==> src/rtl/spi_adc_sample_scheduler_if.sv <==
// SPI ADC wires plus the sample valid/ready handshake toward the consumer.
// master = scheduler side, slave = ADC/consumer side.
interface spi_adc_sample_scheduler_if #(
   parameter int SAMPLE_WIDTH = 16
);
   logic                    spi_clock;
   logic                    spi_chipselect;
   logic                    spi_data;
   logic [SAMPLE_WIDTH-1:0] sample_data;
   logic                    sample_valid;
   logic                    sample_ready;

   modport master (
      output spi_clock, spi_chipselect, sample_data, sample_valid,
      input  spi_data, sample_ready
   );

   modport slave (
      input  spi_clock, spi_chipselect, sample_data, sample_valid,
      output spi_data, sample_ready
   );
endinterface

==> src/rtl/spi_adc_sample_scheduler.sv <==
// Periodic SPI ADC conversion sequencer (CPOL=1, MSB first) that publishes
// each sample over valid/ready and flags dropped samples with a sticky overrun.
module spi_adc_sample_scheduler #(
   parameter int SAMPLE_WIDTH  = 16,
   parameter int CLOCK_DIV     = 4,
   parameter int SAMPLE_PERIOD = 256
) (
   input  logic                            clock,
   input  logic                            reset,
   input  logic                            enable,
   spi_adc_sample_scheduler_if.master      bus,
   output logic                            busy,
   output logic                            overrun
);
   localparam int DW = $clog2(CLOCK_DIV);
   localparam int BW = (SAMPLE_WIDTH > 1) ? $clog2(SAMPLE_WIDTH) : 1;
   localparam int PW = $clog2(SAMPLE_PERIOD);
   localparam logic [DW-1:0] DIV_LAST    = DW'(CLOCK_DIV - 1);
   localparam logic [BW-1:0] BIT_LAST    = BW'(SAMPLE_WIDTH - 1);
   localparam logic [PW-1:0] PERIOD_LAST = PW'(SAMPLE_PERIOD - 1);

   generate
      if (CLOCK_DIV < 2 || SAMPLE_PERIOD < (2*SAMPLE_WIDTH + 3)*CLOCK_DIV) begin : g_bad_params
         $error("spi_adc_sample_scheduler: CLOCK_DIV/SAMPLE_PERIOD too small for one frame");
      end
   endgenerate

   typedef enum logic [2:0] {IDLE, SETUP, SHIFT, HOLD, GAP} state_t;

   state_t                  state;
   logic [DW-1:0]           div_cnt;
   logic [BW-1:0]           bit_cnt;
   logic [PW-1:0]           period_cnt;
   logic                    phase_high;
   logic                    first_start;
   logic [SAMPLE_WIDTH-1:0] shreg;

   always_ff @(posedge clock) begin
      if (reset) begin
         state              <= IDLE;
         div_cnt            <= '0;
         bit_cnt            <= '0;
         period_cnt         <= '0;
         phase_high         <= 1'b0;
         first_start        <= 1'b1;
         shreg              <= '0;
         bus.spi_clock      <= 1'b1;
         bus.spi_chipselect <= 1'b1;
         bus.sample_data    <= '0;
         bus.sample_valid   <= 1'b0;
         busy               <= 1'b0;
         overrun            <= 1'b0;
      end else begin
         // Re-arm the immediate start whenever enable is low so a rising edge starts at once.
         if (!enable)
            first_start <= 1'b1;

         if (state == IDLE && !enable)
            period_cnt <= '0;
         else if (period_cnt != PERIOD_LAST)
            period_cnt <= period_cnt + 1'b1;

         // Consumer handshake; a publish on the same edge overrides the clear below.
         if (bus.sample_valid && bus.sample_ready)
            bus.sample_valid <= 1'b0;

         case (state)
            IDLE: begin
               if (enable && (first_start || period_cnt == PERIOD_LAST)) begin
                  state              <= SETUP;
                  period_cnt         <= '0;
                  first_start        <= 1'b0;
                  div_cnt            <= '0;
                  bus.spi_chipselect <= 1'b0;
                  busy               <= 1'b1;
               end
            end
            SETUP: begin
               if (div_cnt == DIV_LAST) begin
                  state         <= SHIFT;
                  div_cnt       <= '0;
                  bit_cnt       <= '0;
                  phase_high    <= 1'b0;
                  bus.spi_clock <= 1'b0;
               end else begin
                  div_cnt <= div_cnt + 1'b1;
               end
            end
            SHIFT: begin
               if (div_cnt != DIV_LAST) begin
                  div_cnt <= div_cnt + 1'b1;
               end else begin
                  div_cnt <= '0;
                  if (!phase_high) begin
                     // Sample just before the rising edge; ADC data settled after the fall.
                     shreg         <= {shreg[SAMPLE_WIDTH-2:0], bus.spi_data};
                     phase_high    <= 1'b1;
                     bus.spi_clock <= 1'b1;
                  end else if (bit_cnt == BIT_LAST) begin
                     state <= HOLD;
                  end else begin
                     bit_cnt       <= bit_cnt + 1'b1;
                     phase_high    <= 1'b0;
                     bus.spi_clock <= 1'b0;
                  end
               end
            end
            HOLD: begin
               if (div_cnt == DIV_LAST) begin
                  state              <= GAP;
                  div_cnt            <= '0;
                  bus.spi_chipselect <= 1'b1;
                  if (!bus.sample_valid || bus.sample_ready) begin
                     bus.sample_data  <= shreg;
                     bus.sample_valid <= 1'b1;
                  end else begin
                     overrun <= 1'b1;
                  end
               end else begin
                  div_cnt <= div_cnt + 1'b1;
               end
            end
            GAP: begin
               if (div_cnt == DIV_LAST) begin
                  state   <= IDLE;
                  div_cnt <= '0;
                  busy    <= 1'b0;
               end else begin
                  div_cnt <= div_cnt + 1'b1;
               end
            end
            default: state <= IDLE;
         endcase
      end
   end
endmodule

==> src/flat_wrapper.sv <==
// flat-port wrapper written by rule: the top's interface ports become plain ports
module spi_adc_sample_scheduler_flat 
#(
   parameter int SAMPLE_WIDTH  = 16,
   parameter int CLOCK_DIV     = 4,
   parameter int SAMPLE_PERIOD = 256
)
  (clock, reset, enable, busy, overrun, bus_spi_clock, bus_spi_chipselect, bus_sample_data, bus_sample_valid, bus_spi_data, bus_sample_ready);
  spi_adc_sample_scheduler_if #(.SAMPLE_WIDTH(SAMPLE_WIDTH)) bus_i ();
  input  logic clock;
  input  logic reset;
  input  logic enable;
  output logic busy;
  output logic overrun;
  output wire logic [$bits(bus_i.spi_clock)-1:0] bus_spi_clock;
  output wire logic [$bits(bus_i.spi_chipselect)-1:0] bus_spi_chipselect;
  output wire logic [$bits(bus_i.sample_data)-1:0] bus_sample_data;
  output wire logic [$bits(bus_i.sample_valid)-1:0] bus_sample_valid;
  input wire logic [$bits(bus_i.spi_data)-1:0] bus_spi_data;
  input wire logic [$bits(bus_i.sample_ready)-1:0] bus_sample_ready;
  assign bus_spi_clock = bus_i.spi_clock;
  assign bus_spi_chipselect = bus_i.spi_chipselect;
  assign bus_sample_data = bus_i.sample_data;
  assign bus_sample_valid = bus_i.sample_valid;
  assign bus_i.spi_data = bus_spi_data;
  assign bus_i.sample_ready = bus_sample_ready;
  spi_adc_sample_scheduler #(.SAMPLE_WIDTH(SAMPLE_WIDTH), .CLOCK_DIV(CLOCK_DIV), .SAMPLE_PERIOD(SAMPLE_PERIOD)) u_core (.clock(clock), .reset(reset), .enable(enable), .bus(bus_i), .busy(busy), .overrun(overrun));
endmodule
==> config.mk <==
export PLATFORM = ihp-sg13g2
export DESIGN_NAME = spi_adc_sample_scheduler_flat
export DESIGN_NICKNAME = d
export VERILOG_FILES = /design/src/rtl/spi_adc_sample_scheduler_if.sv /design/src/rtl/spi_adc_sample_scheduler.sv /design/src/flat_wrapper.sv
export SDC_FILE = /design/constraint.sdc
export NUM_CORES = 1
export LEC_CHECK = 0
export BUFFER_PORTS_ARGS = -buffer_cell sg13g2_buf_2
export CAP_MARGIN = 20
export CORE_AREA = 24 24 120 123
export DETAILED_ROUTE_END_ITERATION = 12
export DIE_AREA = 0 0 144 147
export GPL_ROUTABILITY_DRIVEN = 0
export MAX_ROUTING_LAYER = Metal4
export PLACE_DENSITY_LB_ADDON = 0.2
export SYNTH_ARGS = -nofsm -noshare
export SYNTH_HDL_FRONTEND = slang
export SYNTH_SLANG_ARGS = --single-unit
==> constraint.sdc <==
create_clock -name clock -period 3.21 [get_ports clock]
set_input_delay 0.963 -clock clock [delete_from_list [all_inputs] [get_ports clock]]
set_output_delay 0.963 -clock clock [all_outputs]
set_load 0.005 [all_outputs]
==> results.txt, run 1 <==
- Wire length of the first global-routing pass: 12800 µm
* Starting density of the core: 54.3%
- Placed cell count: 366
- Pin slew with the least headroom to its limit: 0.318 ns
- The slowest stage of the critical path belongs to the cell nor3_2.
- Post-synthesis instance area: 0.00493 mm²
* Core footprint: 0.00907 mm²
* Net count, final: 382
- Number of global-route vias before repair: 2118
- During tapcell insertion the tool placed 0 well taps.
- Final setup vio count: 0
* Row count: 25
* Total via count in the routed design: approximately 2000
- Summing the sequential cell areas from Yosys gives a little under three fifths of the chip area.
- The layout has 486 filler cells.
- The die covers 0.0212 mm².
* Cts bufs inserted: 9
- Metal4 usage: 0%
- Routed wire length: 7730 µm
- On the worst path, the slowest cell contributes a delay of 0.21 ns.
- Before CTS, the worst setup slack after placement is 1.30 ns.
- Metal3 Use GR: 7.26%
* Flip-flop and latch area: roughly 0.0027 mm²
- Multi-input gate area in the final layout: 0.00195 mm²
* Achievable frequency: approximately 0.6 GHz
* Maximum number of pins on one net before global-route repair: 9
- Initial antenna violation count: 0
- Shortest clock period the worst path allows after layout: 1.66 ns
- Final TNS setup: 0 ns
- Sinks on Clock Net: 56
- Worst Clk Skew: 0.00622 ns
* Setup crit start kind: input pin
- Post-route worst setup slack: approximately 1.5 ns
* HPWL after detailed placement: 5930 µm
- At the worst endpoint, the required time is 3.32 ns.
* Cell leakage power: around 230 nW
- In this run the horizontal extent of the chip is 144 µm.
* Count of boundary I/O pins: 26
- In the finished design, the share of the clock period the worst path needs comes to between 50% and 60%.
- Post-DP Area: ~0.0055 mm²
* #FFs+latches synth: 56
* Global-route usage over all layers: ~7.3%
- The number of hold buffers added after CTS was 0.
- In this design, the largest share of critical-path delay is due to buffers and inverters.
- The die is 147 µm tall.
* Status: completed
- Cell count of the worst hold path: 2
- Post-CTS setup buffers: 0
- Of the cells placed in the final design, the portion with a size suffix greater than 1 is 16.5%.
- CTS built an H-tree with a depth of 3.
- Worst Path Arrival: roughly 1.8 ns
- Final Instance Area: roughly 0.0056 mm²
- Dividing total power by cell area gives a power density of 218 mW/mm².
- Hold Vio Cnt, Final: 0
- The number of antenna diodes in the final layout is 0.
- Measured on the finished design, the core utilization comes to 62.1%.
- Prevailing post-synth register cell: dfrbpq_1
* Antenna violation net count after detailed routing: 0
- The tool flagged a number of max-cap violations equal to 0.
- After clock tree synthesis, the clock-pin slew on the worst setup and hold paths is 0.05 ns.
* Setup repair after global routing missed its margin: no
- Cell count along the critical path: 7
- Dividing the synthesized area by the synthesized cell count gives 17.5 µm².
- TritonCTS built the clock tree.
- The number of max-fanout violations in the final report came to 0.
- Synthesis warning total: 1
* Number of port buffers: 25
- Nature of the critical path endpoint: register
- Most frequent cells in the layout: 56 x dfrbpq_1, 56 x tiehi, 46 x nand2_1
- Maximum ir drop on the vdd rail: 0.00240 V
* Type of the tightest min-delay check: reg2reg
- Compared with the post-synthesis result, the final layout area differs by 14.4%.
- After detailed routing, the number of remaining DRC violations is 0.
* Library cells used by synthesis: 33
- Clock latency on the worst-skew pair, taken at its later pin, is 0.24 ns.
* CP Cell Sequence: buf_2 -> nor2b_1 -> nor3_2 -> buf_1 -> buf_1 -> nand2_1 -> a21oi_1
- The count of final max-slew check failures was 0.
- Worst-case reg-to-reg path depth: 6
- Buf+Inv Stages, Crit Path: 3
- Average routed wire per standard cell: 20.6 µm
- On the final layout, the worst hold slack is 0.307 ns.
- Detailed-router iteration count before antenna repair: 4
- Metal2 routing resource usage after global routing: 14.6%
- Count of cells resized by post-cts repair: 0
* Number of standard cells after synthesis: about 280
* Maximum count of clock buffers along a single path: 2
* Critical path peak fanout: 8
- Remaining global-route overflow: 0
- Metal2 is the most crowded layer.
* Post-route insts no fill: between 300 and 400
* Clock Tree Root: buf_4
- The cell that appears most often on the critical path is buf_1.
* Power, Total: between 1 and 1.5 mW
* Slew margin rel.: between 80 and 90%
- Vias per cell: 5.40
- The critical path in this run is classified as in2reg.
- Number of DRC markers in iteration 0: 96
==> kinds of logic (layout without fill, tap and decap cells) <==
family / count (synthesis) / in the layout / synth area share [%]
and+or+nand+nor: 136 / 136 / 25.3
AOI/OAI and AO/OA: 62 / 62 / 13.0
DFF: 56 / 56 / 55.7
buffers and inverters: 22 / 61 / 4.71
xor gates and xnor gates: 4 / 4 / 1.18
other: 1 / 56 / 0.147
==> registers in the layout, indices dropped and copies added (netlist names) <==
register                   cells
u_core.bus.spi_clock           1
u_core.div_cnt                 2
u_core.bus.spi_chipselect      1
u_core.state                   3
u_core.shreg                  16
u_core.bit_cnt                 4
u_core.period_cnt              8
u_core.busy                    1
u_core.phase_high              1
u_core.bus.sample_valid        1
u_core.first_start             1
u_core.overrun                 1
u_core.bus.sample_data        16
==> layer usage <==
| metal | up-vias | wire length, µm | share of wire, % |
|---|---|---|---|
| Metal1 | 1132 | - | - |
| Metal2 | 877 | 4630 | 60 |
| Metal3 | 15 | 3050 | 40 |
| Metal4 | 0 | 49 | 0.63 |
| Metal5 | - | 0 | 0 |
==> power by group <==
part           total, mW  internal, mW  switching (mW)
clock network      0.246         0.103           0.142
registers          0.947         0.943         0.00372
logic             0.0371        0.0112          0.0258
total               1.23          1.06           0.172
==> layout make-up <==
cell class | instances | share of cell area, %
sequential | 56 | 48.7
timing repair buffer | 45 | 6.60
clock buffer | 9 | 2.32
multi-input combinational | 202 | 34.5
tie | 56 | 7.21
inverter | 7 | 0.676
==> path summary, 6_finish.rpt <==
path / slack [ns] / from / endpoint
setup reg to reg: 1.80 / u_core.div_cnt[0]$_SDFFE_PP0P_ / u_core.bus.sample_data[13]$_SDFFE_PP0P_
setup / recovery: 1.55 / bus_sample_ready / u_core.bus.sample_data[13]$_SDFFE_PP0P_
hold / removal: 0.31 / u_core.overrun$_SDFFE_PP0P_ / u_core.overrun$_SDFFE_PP0P_
hold reg to reg: 0.31 / u_core.overrun$_SDFFE_PP0P_ / u_core.overrun$_SDFFE_PP0P_
==> Yosys cell counts (all sizes together) (3+ instances only) <==
cell	n	area, µm²
nand3b	4	50.8
o21ai	7	63.5
and2	3	27.2
dfrbpq	56	2740
and3	4	50.8
nand2	57	454
nor3	13	125
nor2	11	79.8
nand3	7	63.5
buf	15	194
nand2b	21	196
and4	3	43.5
xnor2	4	58.1
nor4	4	54.4
a21oi	50	513
inv	7	38.1
==> worst min-delay path: stages (launching register included) <==
cell	delay, ns
dfrbpq_1	0.19
nor2_1	0.06
nor2_1	0.03
Note: power is estimated with default switching activity, not from simulation.
==> run 2: changes to the inputs <==
Settings changed: ABC_AREA from default to 1, CORE_AREA 24 24 120 123 to 24 24 117 120, DIE_AREA 0 0 144 147 to 0 0 141 144.
Clock period 3.21 ns to 1.71 ns, I/O delays scaled along.
==> results.txt, run 2 <==
- The kind of path behind the tightest hold check is reg2reg (unchanged).
* Complex-gate fraction of the synthesized area: 17.9% (was 13.0%)
- The required time of the worst setup path came to 1.82 ns (was 3.32 ns).
* Worst Clk Skew: 0.00322 ns (was 0.00622 ns)
- The transition time of the tightest slew-check pin was 0.234 ns (was 0.318 ns).
* Remaining global-route overflow: 0 (unchanged)
- Area Growth Syn to Fin: 17.3% (was 14.4%)
* Shortest clock period the worst path allows after layout: 1.38 ns
- The global-route track usage on Metal4 was 0% (unchanged).
- Maximum number of pins on one net before global-route repair: 9 (unchanged)
* Antenna violation net count after detailed routing: 0 (unchanged)
* # diodes: 0 (unchanged)
- Critical path peak fanout: 8 (unchanged)
* Number of DRC markers in iteration 0: 73 (was 96)
- Count of cells resized by post-cts repair: 0 (unchanged)
- Cell family contributing the most delay on the critical path: simple AND/OR/NAND/NOR gates (was buffers and inverters)
- Count of boundary I/O pins: 26 (unchanged)
- The max-slew headroom at the worst pin is 90.7% (was 87.3%).
* Share of synthesized area occupied by flip-flops and latches: 59.4% (was 55.7%)
- The simple logic cell fraction of the synthesized area came to 13.0% (was 25.3%).
* Nature of the critical path endpoint: register (unchanged)
* Library cell contributing the largest single delay on the critical path: dfrbpq_1 (was nor3_2)
* Sinks on Clock Net: 56 (unchanged)
- Metal3 Use GR: 7.50% (was 7.26%)
- The initial antenna violation count was 0 (unchanged).
- The row count is 24 (was 25).
* Synthesis warning total: 1 (unchanged)
- The total non-filler cell area in the finished layout was 0.00542 mm² (was 0.00564 mm²).
- Xor-xnor portion of the synthesized cell area: 0.628% (was 1.18%)
- Largest registers: u_core.bus.sample_data: 16 flops, u_core.shreg: 16 flops, u_core.period_cnt: 8 flops (unchanged).
- The width of the die came to 141 µm (was 144 µm).
- The most used routing layer is Metal2 (unchanged).
- Number of global-route vias before repair: 2055 (was 2118)
- Post-route DRC violation count: 0 (unchanged)
- The top-area cell type share of the netlist area was 59.4% (was 55.7%).
- HPWL after detailed placement: 5180 µm (was 5930 µm)
- Based on the critical path, the design can be clocked at up to 0.724 GHz.
- Clock network latency to the later pin of the worst-skew pair: 0.23 ns (was 0.24 ns)
- The main combinational cell family by area after synthesis is compound AO/OA/AOI/OAI gates (was simple AND/OR/NAND/NOR gates).
- The total number of vias came to 1935 (was 2024).
- Worst Path Arrival: 1.49 ns (was 1.78 ns)
- Metal2 routing resource usage after global routing: 11.2% (was 14.6%)
- Net count, final: 395 (was 382)
- Slowest stage delay, CP: 0.20 ns (was 0.21 ns)
- Maximum ir drop on the vdd rail: 0.00661 V (was 0.00240 V)
- Most instantiated cells after synthesis: 58 x inv_1, 56 x dfrbpq_1, 54 x a21oi_1, 37 x o21ai_1, 27 x nand2_1 (was 56 x dfrbpq_1, 46 x nand2_1, 39 x a21oi_1, 20 x nand2b_1, 12 x nor3_1)
- Metal4 WL: 75 µm (was 49 µm)
* Most frequent cells in the layout: 58 x inv_1, 56 x dfrbpq_1, 56 x tiehi (was 56 x dfrbpq_1, 56 x tiehi, 46 x nand2_1)
- Status: completed (unchanged)
- The count of unique library cells instantiated by Yosys is 18 (was 33).
* CP Cell Sequence: inv_1 -> nand2_1 -> nor2_1 -> inv_1 -> nor2_1 -> nand2_1 -> buf_4 -> buf_1 -> o21ai_1 -> a21oi_1 (was buf_2 -> nor2b_1 -> nor3_2 -> buf_1 -> buf_1 -> nand2_1 -> a21oi_1)
- The final total negative setup slack is 0 ns (unchanged).
- Cell leakage power: 207 nW (was 232 nW)
- The floorplan die area came to 0.0203 mm² (was 0.0212 mm²).
* Core footprint: 0.00840 mm² (was 0.00907 mm²)
- The portion of netlist area occupied by mux cells is 0% (unchanged).
- The total wire length was 6530 µm (was 7730 µm).
- The final count of hold timing violations was 0 (unchanged).
* Vias per cell: 4.99 (was 5.40)
- The number of buffer cells added on primary ports was 25 (unchanged).
- Post-DP Area: 0.00529 mm² (was 0.00551 mm²)
* Share of final-layout standard cells stronger than drive strength 1: 10.3% (was 16.5%)
- Starting density of the core: 55.0% (was 54.3%)
* Cell accounting for the most synthesized area: dfrbpq_1 (unchanged)
- The category of the critical setup timing path was reg2reg (was in2reg).
- The average wire per cell in the routed design came to 16.8 µm (was 20.6 µm).
- Number of standard cells after synthesis: 292 (was 281)
* Post-synthesis instance area: 0.00462 mm² (was 0.00493 mm²)
- Worst-path clk slew: 0.05 ns (about the same)
- Total power per unit cell area: 496 mW/mm² (was 218 mW/mm²)
* Most numerous cell in the Yosys netlist: inv_1 (was dfrbpq_1)
* Maximum count of clock buffers along a single path: 2 (unchanged)
- The setup slack after layout is 0.329 ns (was 1.55 ns).
- #FFs+latches synth: 56 (unchanged)
- Setup repair after global routing missed its margin: no (unchanged).
- The number of hold-repair buffers added at the cts stage was 0 (unchanged).
- Detailed-router iteration count before antenna repair: 4 (unchanged)
* Global-route usage over all layers: 6.34% (was 7.30%)
- Clock Tree Root: buf_4 (unchanged)
* Post-route clock period utilization: 80.7%
- The kind of launch point of the worst setup path is a register (was input pin).
* Number of max-fanout violations in the final report: 0 (unchanged)
* Final setup vio count: 0 (unchanged)
* Clock tree from TritonCTS: done (unchanged)
- Max Transition Viols Final: 0 (unchanged)
- Max Cap Viol: 0 (unchanged)
- Wire length of the first global-routing pass: 10800 µm (was 12800 µm)
* Buf+Inv Stages, Crit Path: 4 (was 3)
* Post-CTS setup buffers: 0 (unchanged)
* Top cells by area in the synthesized netlist: dfrbpq_1 59%, a21oi_1 11%, o21ai_1 7.3%, inv_1 6.8%, nand2_1 4.2% (was dfrbpq_1 56%, a21oi_1 7.2%, nand2_1 6.8%, nand2b_1 3.7%, a21oi_2 3.2%)
- Metal3 wire length: 2820 µm (was 3050 µm)
- Level count of the clock H-tree: 3 (unchanged)
* Vert. Die Dim: 144 µm (was 147 µm)
- The setup slack after placement came to 0.331 ns (was 1.30 ns).
- The mean area per synthesized cell came to 15.8 µm² (was 17.5 µm²).
- Tap Cells: 0 (unchanged)
- Prevailing post-synth register cell: dfrbpq_1 (unchanged)
* Power, Total: 2.69 mW (was 1.23 mW)
- Leading cell type in the layout, fill and taps excluded: inv_1
- Routed length on Metal2: 3640 µm (was 4630 µm)
* Cts bufs inserted: 9 (unchanged)
-- run 2: cell types whose count changed after synthesis, moves of 8 or more --
cell | before | now
nand2b_1 | 20 | 4
nand2_2 | 11 | 3
inv_1 | 7 | 58
o21ai_1 | 7 | 37
nor3_1 | 12 | 4
a21oi_1 | 39 | 54
nand2_1 | 46 | 27
a21oi_2 | 11 | 0
-- run 2: layout make-up --
cell class,count,area [µm²]
Inverter,58,316
Sequential cell,56,2740
Timing Repair Buffer,43,365
Multi-Input combinational cell,166,1460
Fill cell,439,2990
Tie cell,56,406
Clock buffer,9,131
-- run 2: cells by family (layout without fill, tap and decap cells) --
group,count (synthesis),count (layout)
AOI/OAI and AO/OA,91,91
and+or+nand+nor,73,73
buffers and inverters,69,110
DFF,56,56
xor gates and xnor gates,2,2
other,1,56
-- run 2: metrics by stage --
step	util, %	hold slack (ns)	instances
6_report	64.5	0.288	388
5_1_grt	64.5	0.308	388
4_1_cts	64.5	0.293	388
3_5_place_dp	62.9	0.279	379
3_3_place_gp	62.9	0.274	379
2_1_floorplan	-	0.261	347
-- run 2: layer usage --
| metal | share of wire [%] | up-vias |
|---|---|---|
| Metal5 | 0 | - |
| Metal4 | 1.1 | 0 |
| Metal3 | 43 | 14 |
| Metal2 | 56 | 799 |
| Metal1 | - | 1122 |
-- run 2: report_power, final --
part           switching [mW]  internal [mW]  total (mW)
logic                   0.215          0.131       0.346
registers              0.0329           1.86        1.90
clock network           0.253          0.194       0.447
total                   0.501           2.19        2.69
-- run 2: worst paths after layout --
kind	start	to	slack, ns	cells past startpoint
max reg2reg	u_core.state[2]$_SDFFE_PP0P_	u_core.shreg[0]$_SDFFE_PP0P_	0.33	10
min	u_core.bus.sample_data[9]$_SDFFE_PP0P_	u_core.bus.sample_data[9]$_SDFFE_PP0P_	0.29	2
min reg2reg	u_core.bus.sample_data[9]$_SDFFE_PP0P_	u_core.bus.sample_data[9]$_SDFFE_PP0P_	0.29	2
max	u_core.state[2]$_SDFFE_PP0P_	u_core.shreg[0]$_SDFFE_PP0P_	0.33	10
-- run 2: worst min-delay path, stage by stage (launching register included) --
cell and delay [ns]:
dfrbpq_1 0.18, inv_1 0.03, a21oi_1 0.05
